### config.mk
export PLATFORM = asap7
export DESIGN_NAME = divider_scheduler
export DESIGN_NICKNAME = d
export VERILOG_FILES = /design/src/rtl/divider_scheduler.sv
export SDC_FILE = /design/constraint.sdc
export NUM_CORES = 1
export LEC_CHECK = 0
export ABC_AREA = 1
export BUFFER_PORTS_ARGS = -buffer_cell BUFx2_ASAP7_75t_R
export CORE_MARGIN = 1
export CORE_UTILIZATION = 35
export CORNER = WC
export DETAILED_ROUTE_END_ITERATION = 10
export SLEW_MARGIN = 20
export SYNTH_ARGS = -nofsm -noshare
export SYNTH_HDL_FRONTEND = slang
export SYNTH_SLANG_ARGS = --single-unit
### constraint.sdc
# times in ps, capacitances in fF
create_clock -name clk -period 790 [get_ports clk]
set_clock_uncertainty 10 [all_clocks]
set_input_delay 0 -clock clk [delete_from_list [all_inputs] [get_ports clk]]
set_output_delay 0 -clock clk [all_outputs]
set_load 1 [all_outputs]
### src/rtl/divider_scheduler.sv
// Round-robin scheduler sharing one multi-cycle Divider among NUM_REQ requesters.
// Optional build macro DIV_ZERO_CHECK_EN answers divide-by-zero locally without starting the Divider.
//
// state | meaning
// IDLE  | waiting for a request; req_ready follows the round-robin grant
// BUSY  | operands held on div_*; first cycle pulses div_start, then count runs down
// RESP  | one-cycle rsp_valid pulse to the granted requester; rr_ptr advances
module divider_scheduler #(
    parameter int WORD_LENGTH = 16,
    parameter int NUM_REQ     = 4,
    parameter int DIV_LATENCY = 16
) (
    input  logic                           clk,
    input  logic                           reset,
    input  logic [NUM_REQ-1:0]             req_valid,
    input  logic [NUM_REQ*WORD_LENGTH-1:0] req_dividend,
    input  logic [NUM_REQ*WORD_LENGTH-1:0] req_divisor,
    output logic [NUM_REQ-1:0]             req_ready,
    output logic [NUM_REQ-1:0]             rsp_valid,
    output logic [WORD_LENGTH-1:0]         rsp_result,
    output logic [WORD_LENGTH-1:0]         rsp_remainder,
    output logic                           rsp_sign,
    output logic                           rsp_err,
    output logic [WORD_LENGTH-1:0]         div_dividend,
    output logic [WORD_LENGTH-1:0]         div_divisor,
    output logic                           div_start,
    input  logic [WORD_LENGTH-1:0]         div_result,
    input  logic [WORD_LENGTH-1:0]         div_remainder,
    input  logic                           div_sign
);

    localparam int PW = (NUM_REQ > 1) ? $clog2(NUM_REQ) : 1;
    localparam int CW = (DIV_LATENCY > 1) ? $clog2(DIV_LATENCY) : 1;
    localparam logic [CW-1:0] COUNT_LOAD = CW'(DIV_LATENCY - 1);
    localparam logic [PW-1:0] LAST_REQ   = PW'(NUM_REQ - 1);

    typedef enum logic [1:0] {
        IDLE = 2'd0,
        BUSY = 2'd1,
        RESP = 2'd2
    } state_t;

    state_t                 state;
    logic [PW-1:0]          rr_ptr;
    logic [PW-1:0]          grant_reg;
    logic [CW-1:0]          count;

    logic                   grant_any;
    logic [PW-1:0]          grant_idx;
    logic [NUM_REQ-1:0]     grant_onehot;
    logic [NUM_REQ-1:0]     grant_reg_onehot;
    logic [WORD_LENGTH-1:0] sel_dividend;
    logic [WORD_LENGTH-1:0] sel_divisor;
    logic                   sel_zero;

    // Walk downward so the requester closest to rr_ptr is the last (winning) assignment.
    always_comb begin
        int            idx;
        logic [PW-1:0] idx_p;
        idx       = 0;
        idx_p     = '0;
        grant_any = 1'b0;
        grant_idx = '0;
        for (int k = NUM_REQ - 1; k >= 0; k--) begin
            idx = int'(rr_ptr) + k;
            if (idx >= NUM_REQ) begin
                idx = idx - NUM_REQ;
            end
            idx_p = PW'(idx);
            if (req_valid[idx_p]) begin
                grant_any = 1'b1;
                grant_idx = idx_p;
            end
        end
    end

    always_comb begin
        grant_onehot = '0;
        if (grant_any) begin
            grant_onehot[grant_idx] = 1'b1;
        end
    end

    always_comb begin
        grant_reg_onehot            = '0;
        grant_reg_onehot[grant_reg] = 1'b1;
    end

    assign sel_dividend = req_dividend[int'(grant_idx)*WORD_LENGTH +: WORD_LENGTH];
    assign sel_divisor  = req_divisor[int'(grant_idx)*WORD_LENGTH +: WORD_LENGTH];

`ifdef DIV_ZERO_CHECK_EN
    assign sel_zero = (sel_divisor == '0);
`else
    assign sel_zero = 1'b0;
`endif

    // Gated by reset so every output reads 0 while reset is held.
    assign req_ready = (state == IDLE && !reset) ? grant_onehot : '0;

    always_ff @(posedge clk or posedge reset) begin
        if (reset) begin
            state         <= IDLE;
            rr_ptr        <= '0;
            grant_reg     <= '0;
            count         <= '0;
            div_dividend  <= '0;
            div_divisor   <= '0;
            div_start     <= 1'b0;
            rsp_valid     <= '0;
            rsp_result    <= '0;
            rsp_remainder <= '0;
            rsp_sign      <= 1'b0;
            rsp_err       <= 1'b0;
        end else begin
            case (state)
                IDLE: begin
                    if (grant_any) begin
                        div_dividend <= sel_dividend;
                        div_divisor  <= sel_divisor;
                        grant_reg    <= grant_idx;
                        if (sel_zero) begin
                            rsp_valid     <= grant_onehot;
                            rsp_result    <= '1;
                            rsp_remainder <= sel_dividend;
                            rsp_sign      <= 1'b0;
                            rsp_err       <= 1'b1;
                            state         <= RESP;
                        end else begin
                            div_start <= 1'b1;
                            state     <= BUSY;
                        end
                    end
                end
                BUSY: begin
                    // The div_start cycle loads the counter, so count==0 lands DIV_LATENCY cycles after it.
                    if (div_start) begin
                        div_start <= 1'b0;
                        count     <= COUNT_LOAD;
                    end else if (count == '0) begin
                        rsp_valid     <= grant_reg_onehot;
                        rsp_result    <= div_result;
                        rsp_remainder <= div_remainder;
                        rsp_sign      <= div_sign;
                        rsp_err       <= 1'b0;
                        state         <= RESP;
                    end else begin
                        count <= count - 1'b1;
                    end
                end
                RESP: begin
                    rsp_valid <= '0;
                    rr_ptr    <= (grant_reg == LAST_REQ) ? '0 : grant_reg + 1'b1;
                    state     <= IDLE;
                end
                default: begin
                    state <= IDLE;
                end
            endcase
        end
    end

endmodule

; Word level (Yosys, flattened, before mapping)
; Cells that the tools add are included.
[op_classes]
add_sub_neg = 9
n_lt_le_gt_ge = 12
eq_ne = 7
shift = 2
mux = 38
bitwise = 1
reduce_logical = 14
[op_table]
columns = op, n
row1 = $shiftx A64 B7 Y16, 2
row2 = $mux W2, 12
row3 = $mux W4, 6
row4 = $lt A2 B3 Y1 const B, 6
row5 = $mux W1, 11
row6 = $ge A3 B3 Y1 const B, 3
row7 = $reduce_and A3 Y1, 3
row8 = $bmux W1 S2, 4
row9 = $ne A2 B2 Y1 const B, 4
row10 = $pmux W4 S2, 1
row11 = $sub A2 B1 Y2 const B, 4
row12 = $add A2 B2 Y3 const B, 2
row13 = $reduce_and A2 Y1, 3
row14 = $demux W1 S2, 2
row15 = $eq A2 B2 Y1 const B, 2
row16 = $ge A2 B1 Y1 const B, 2
row17 = $logic_not A4 Y1, 1
row18 = $pmux W2 S2, 1
row19 = $reduce_bool A2 Y1, 2
row20 = $sub A4 B1 Y4 const B, 1
row21 = $add A2 B1 Y3 const B, 1
row22 = $ge A2 B3 Y1 const B, 1
row23 = $logic_and A1 B1 Y1, 3
row24 = $add A2 B1 Y2 const B, 1
row25 = other kinds (5), 5
[word_totals]
regBits = 80
inputBits = 167

; Depth between registers and ports, before layout
[depth]
ltp_word = 15
depth_mapped = 12

; Worst setup path after synthesis
; Ideal clock, no wire load.
[synth_path]
path_kind = input to output
start = input reset
end = output req_ready[0]
t_arrival_ps = 575.3
slack_ps = 204.7
path_stages = 3
n_path_buf = 0
cell_sequence = INVx1 -> AND3x1 -> AND4x1
[synth_via]
elab_chain_len = 3
[synth_rtl]
columns = element, line
row1 = from (decl), 14  ; input logic reset,
row2 = $logic_not A1 Y1 (no line), -
row3 = $logic_and A1 B1 Y1, 99  ; assign req_ready = (state == IDLE && !reset) ? grant_onehot : '0;
row4 = $mux W4, 99
row5 = to (decl), 18  ; output logic [NUM_REQ-1:0] req_ready,
; Every way passes these cells.

; Worst setup path in the final report
[layout_path]
start = register rr_ptr[0]
end = register div_divisor[14]
[layout_via]
elab_chain_len = 10
word_cells_on_any_way = 33
cone_classes = add/sub: 7 / order compare: 4 / shift: 1 / mux: 20 / reduce/logical: 1
[layout_rtl]
columns = element, line
row1 = from (decl), 44  ; logic [PW-1:0] rr_ptr;
row2 = from (signal assigned), 153  ; rr_ptr <= (grant_reg == LAST_REQ) ? '0 : grant_reg + 1'b1;
row3 = $add A2 B2 Y3, 65  ; idx = int'(rr_ptr) + k;
row4 = $ge A3 B3 Y1 or $sub A2 B1 Y2 (tied branches), "66, 67"
row5 = $mux W2, 66  ; if (idx >= NUM_REQ) begin
row6 = $bmux W1 S2, 70  ; if (req_valid[idx_p]) begin
row7 = $mux W1 (not written as such), 70
row8 = $mux W2 or $mux W1 (tied branches) (4 in series), 70
row9 = $shiftx A64 B7 Y16 or $reduce_and A2 Y1 (tied branches), -
row10 = to (signal assigned), 120  ; div_divisor <= sel_divisor;
row11 = to (decl), 25  ; output logic [WORD_LENGTH-1:0] div_divisor,
; Parallel ways exist; a longest one is shown, timed or not. The select of a mux whose other input is x is not followed.
; A chain may end at the register's enable or synchronous reset.

==> results.md <==
Status:
- The flow ran to the end, but the final reports show violations.
- The final reports fail on hold timing.

Critical path:
- The startpoint identified for the worst register-to-register timing path is rr_ptr[0]$_DFFE_PP0P_.
- The peak fanout along the critical path is 55.
- The worst reg-to-reg path cell count is 15.
- On the worst path, the slowest cell contributes a delay of about 120 ps.
- For this design, the slowest cell found on the critical path is DFFASRHQNx1_ASAP7_75t_R.
- Data on the critical path arrives at its endpoint at 806 ps.
- The end point of the critical path is div_divisor[14]$_DFFE_PP0P_.
- In this run the register-to-register setup slack is 42 ps.
- The nature of the critical path startpoint is a flip-flop.
- The critical path is of the reg -> reg type.
- The origin of the worst setup path is rr_ptr[0]$_DFFE_PP0P_.
- In this run the critical register-to-register path is captured at div_divisor[14]$_DFFE_PP0P_.
- The most prevalent standard cell on the critical path is BUFx2_ASAP7_75t_R.
- The critical path goes through BUFx2 -> NAND2x1 -> AOI21x1 -> NOR2x1 -> INVx1 -> AOI21x1 -> NAND2x2 -> BUFx5 -> AND3x1 -> BUFx2 -> OAI21x1 -> BUFx2 -> AOI21x1 -> BUFx2 -> BUFx2.
- The worst setup path is captured at a flip-flop.
- The endpoint required time on the critical path is 848 ps.

Die:
- The region available for standard cell placement spans 246.1 µm².
- The effective utilization at floorplan is 35.29%.
- The width of the chip is about 18 µm.
- The height of the die is 17.75 µm.
- The initialized floorplan defines 58 standard-cell rows.
- The count of pins on the block boundary is 242.
- The die covers 315.1 µm².

Route:
- In the routed layout, each cell is associated on average with a via count of 5.665.
- Once detail routing completed, the nets flagged for antenna violations numbered 0.
- The via count is 8736.
- The number of DRC violations after detailed-routing iteration 0 is about 120.
- The routed design has 2.454 mm of wire.
- The final routed DRC violation total is 0.
- After detailed routing, the wire length on M2 is around 900 µm.
- The detail-routed net length per standard cell is 1.591 µm.
- The M3 wire length is ~1.2 mm.
- For this run, the detailed router's first-pass iteration total came to 4.
- The M4 layer wire length in the routed design is 201 µm.

Clock network:
- The clock passes through at most 2 buffers.
- The CTS clock-pin slew for the worst setup and hold paths is ~42 ps.
- The number of sinks on the clock net is 80.
- The number of levels the H-tree was split into is 3.
- TritonCTS built the clock tree.
- The clock network latency to the later pin of the worst-skew pair is between 90 and 100 ps.
- The number of buffers inserted to repair setup after CTS is 0.
- The cts-stage hold buffer count is roughly 230.
- Buffers inserted during clock tree synthesis total 9.
- In this run the clock root is driven by a BUFx4_ASAP7_75t_R.

STA:
- At the pin with the least slew margin, the transition time is between 200 and 300 ps.
- After layout, the worst path uses 94.63% of the clock period.
- The minimum setup slack in the final design is 42.40 ps.
- Setup violations remaining at the end of the flow were counted as 0.
- Headroom to the max-slew limit came out at 19.54%.
- Setup repair after global routing left no endpoint under its margin.
- The number of hold violations in the final report was 1.
- The final count of pins violating max slew came to 0.
- The worst path in the final design needs a cycle of 747.6 ps, including I/O delays and setup.
- On the final layout, the worst hold slack is -0.5835 ps.
- The top achievable clock speed is 1338 MHz.
- The aggregate negative setup slack is 0 ps.

Synth:
- The warning count from the yosys run is 1.
- The cell area that synthesis handed to floorplanning was 86.85 µm².
- Synthesis produced a netlist whose cell count is 726.
- The netlist uses 26 different library cells.
- The sequential area share after synthesis is 34.92%.
- Averaged over all synthesized cells, the footprint is 0.1196 µm².
- The number of register bits inferred by synthesis is 80.

Global routing:
- The overall overflow remaining after global route is 0.
- Entering global routing, the biggest net connects 73 pins.
- The first-pass GRT wire length is 3.693 mm.
- The number of global-route vias before repair is 7860.
- Global routing used around 8.9% of the available tracks across all layers.

Min path:
- The path class of the tightest hold or removal check is in -> reg.
- The worst hold path passes through 7 cells.

Layout:
- The final design instance area without fill is about 140 µm².
- Once layout is complete, the utilization of the core stands at 56.42%.
- The layout net count is between 1500 and 2000.
- The number of inserted diodes is 0.
- Cells with a size suffix above 1 make up 50.56% of the layout.
- Relative to the synthesized area, the layout overhead comes to 59.86%.

Place:
- Before CTS, the worst setup slack after placement is 155.2 ps.
- The cell area reported after detailed placement is around 110 µm².
- At the end of routability-driven placement, the weighted congestion stood at 0.5497.
- After legalization and detailed placement, the total HPWL measured 1.605 mm.
- The number of input and output port buffers inserted is 240.

Power and ir drop:
- The leakage component of the power is 1395 nW.
- Total power for the finished layout comes to 0.9352 mW.
- The power per cell area is ~6700 nW/µm².
- IR analysis of the VDD net gives a maximum drop of 3.287 mV.

Run:
- The number of max-capacitance violations reported is 0.
layer usage:
layer | vias up | track usage, % | part of all wire (%)
M7 | - | 0 | 0
M6 | 0 | 0 | 0
M5 | 2 | 3.779 | 6.0
M4 | 163 | 2.723 | 8.2
M3 | 483 | 17.82 | 50
M2 | 4535 | 19.27 | 36
M1 | 3553 | - | -
placed cells by master, fill, tap and decap left out:
master / netlist / routed
INVx4_ASAP7_75t_R: 0 / 3
NAND3x1_ASAP7_75t_R: 33 / 33
BUFx5_ASAP7_75t_R: 0 / 4
TIEHIx1_ASAP7_75t_R: 1 / 80
BUFx3_ASAP7_75t_R: 10 / 3
INVx1_ASAP7_75t_R: 187 / 186
NAND2x1_ASAP7_75t_R: 9 / 9
NAND2x2_ASAP7_75t_R: 3 / 3
BUFx6f_ASAP7_75t_R: 11 / 1
AND2x2_ASAP7_75t_R: 39 / 39
XNOR2x2_ASAP7_75t_R: 1 / 1
BUFx4_ASAP7_75t_R: 0 / 9
INVx6_ASAP7_75t_R: 0 / 2
AOI22x1_ASAP7_75t_R: 1 / 1
INVx2_ASAP7_75t_R: 1 / 1
AOI21x1_ASAP7_75t_R: 132 / 132
BUFx2_ASAP7_75t_R: 30 / 650
AND4x1_ASAP7_75t_R: 1 / 1
OA21x2_ASAP7_75t_R: 1 / 1
OR3x1_ASAP7_75t_R: 2 / 2
OAI21x1_ASAP7_75t_R: 40 / 40
INVx3_ASAP7_75t_R: 0 / 1
NOR2x1_ASAP7_75t_R: 52 / 52
AO21x1_ASAP7_75t_R: 41 / 41
BUFx8_ASAP7_75t_R: 0 / 1
TIELOx1_ASAP7_75t_R: 1 / 1
XOR2x1_ASAP7_75t_R: 1 / 1
AO32x1_ASAP7_75t_R: 4 / 4
AND3x1_ASAP7_75t_R: 41 / 41
INVx8_ASAP7_75t_R: 0 / 2
AO221x1_ASAP7_75t_R: 1 / 1
DFFASRHQNx1_ASAP7_75t_R: 80 / 80
stage by stage:
stage | cells | hold slack, ps
floorplan | 805 | 0.5992
detailed placement | 1119 | 26.36
finish | 1542 | -0.5835
global placement | 1119 | 26.17
CTS | 1363 | -55.76
global route | 1542 | 1.267
synthesized netlist by cell type:
cell,number,area (µm²)
OR3x1_ASAP7_75t_R,2,0.1750
OA21x2_ASAP7_75t_R,1,0.1021
AO221x1_ASAP7_75t_R,1,0.1458
TIELOx1_ASAP7_75t_R,1,0.04374
NAND3x1_ASAP7_75t_R,33,5.293
BUFx2_ASAP7_75t_R,30,2.187
TIEHIx1_ASAP7_75t_R,1,0.04374
XNOR2x2_ASAP7_75t_R,1,0.1604
BUFx4f_ASAP7_75t_R,3,0.3499
AO32x1_ASAP7_75t_R,4,0.4666
NAND2x2_ASAP7_75t_R,3,0.4374
DFFASRHQNx1_ASAP7_75t_R,80,30.33
INVx2_ASAP7_75t_R,1,0.05832
AO21x1_ASAP7_75t_R,41,3.587
AND2x2_ASAP7_75t_R,39,3.412
NAND2x1_ASAP7_75t_R,9,0.7873
AND3x1_ASAP7_75t_R,41,3.587
INVx1_ASAP7_75t_R,187,8.179
NOR2x1_ASAP7_75t_R,52,4.549
XOR2x1_ASAP7_75t_R,1,0.1750
AOI22x1_ASAP7_75t_R,1,0.1458
OAI21x1_ASAP7_75t_R,40,4.666
BUFx6f_ASAP7_75t_R,11,1.604
AND4x1_ASAP7_75t_R,1,0.1021
AOI21x1_ASAP7_75t_R,132,15.40
BUFx3_ASAP7_75t_R,10,0.8748
how the worst min path moves through the flow:
stage | from | endpoint | slack [ps]
3_3_place_gp | div_remainder[10] | rsp_remainder[10]$_DFFE_PP0P_ | 26
4_1_cts | req_divisor[55] | div_divisor[7]$_DFFE_PP0P_ | -56
6_report | req_dividend[50] | div_dividend[2]$_DFFE_PP0P_ | -0.6
2_1_floorplan | div_remainder[0] | rsp_remainder[0]$_DFFE_PP0P_ | 0.6
3_5_place_dp | div_remainder[3] | rsp_remainder[3]$_DFFE_PP0P_ | 26
5_1_grt | req_dividend[50] | div_dividend[2]$_DFFE_PP0P_ | 1
cell families after synthesis:
| group | share of synthesized area, % |
|---|---|
| xor+xnor | 0.3861 |
| compound gates | 28.22 |
| flops | 34.92 |
| other cells | 0.1007 |
| simple gates | 21.12 |
| buf+inv | 15.26 |
worst max-delay path: cells and delay by family (launching register included):
kind	cells	cell delay (ps)
buf+inv	7	305
simple gates	4	159
flops	1	123
compound gates	4	81
area by class of cell:
class,instances,area [µm²]
clock buffer,9,0.9185
clock inverter,7,0.7727
fill,1338,107.2
inverter,188,8.281
multi-input combinational,402,43.19
sequential,80,30.33
tap,116,3.383
tie,81,3.543
timing repair buffer,659,48.43
power by group:
part | total, mW | switching [mW] | internal (mW)
combinational | 0.674 | 0.338 | 0.334
sequential | 0.200 | 0.0340 | 0.166
clock | 0.0617 | 0.0405 | 0.0212
total | 0.935 | 0.413 | 0.521
(Power assumes the default switching activity.)
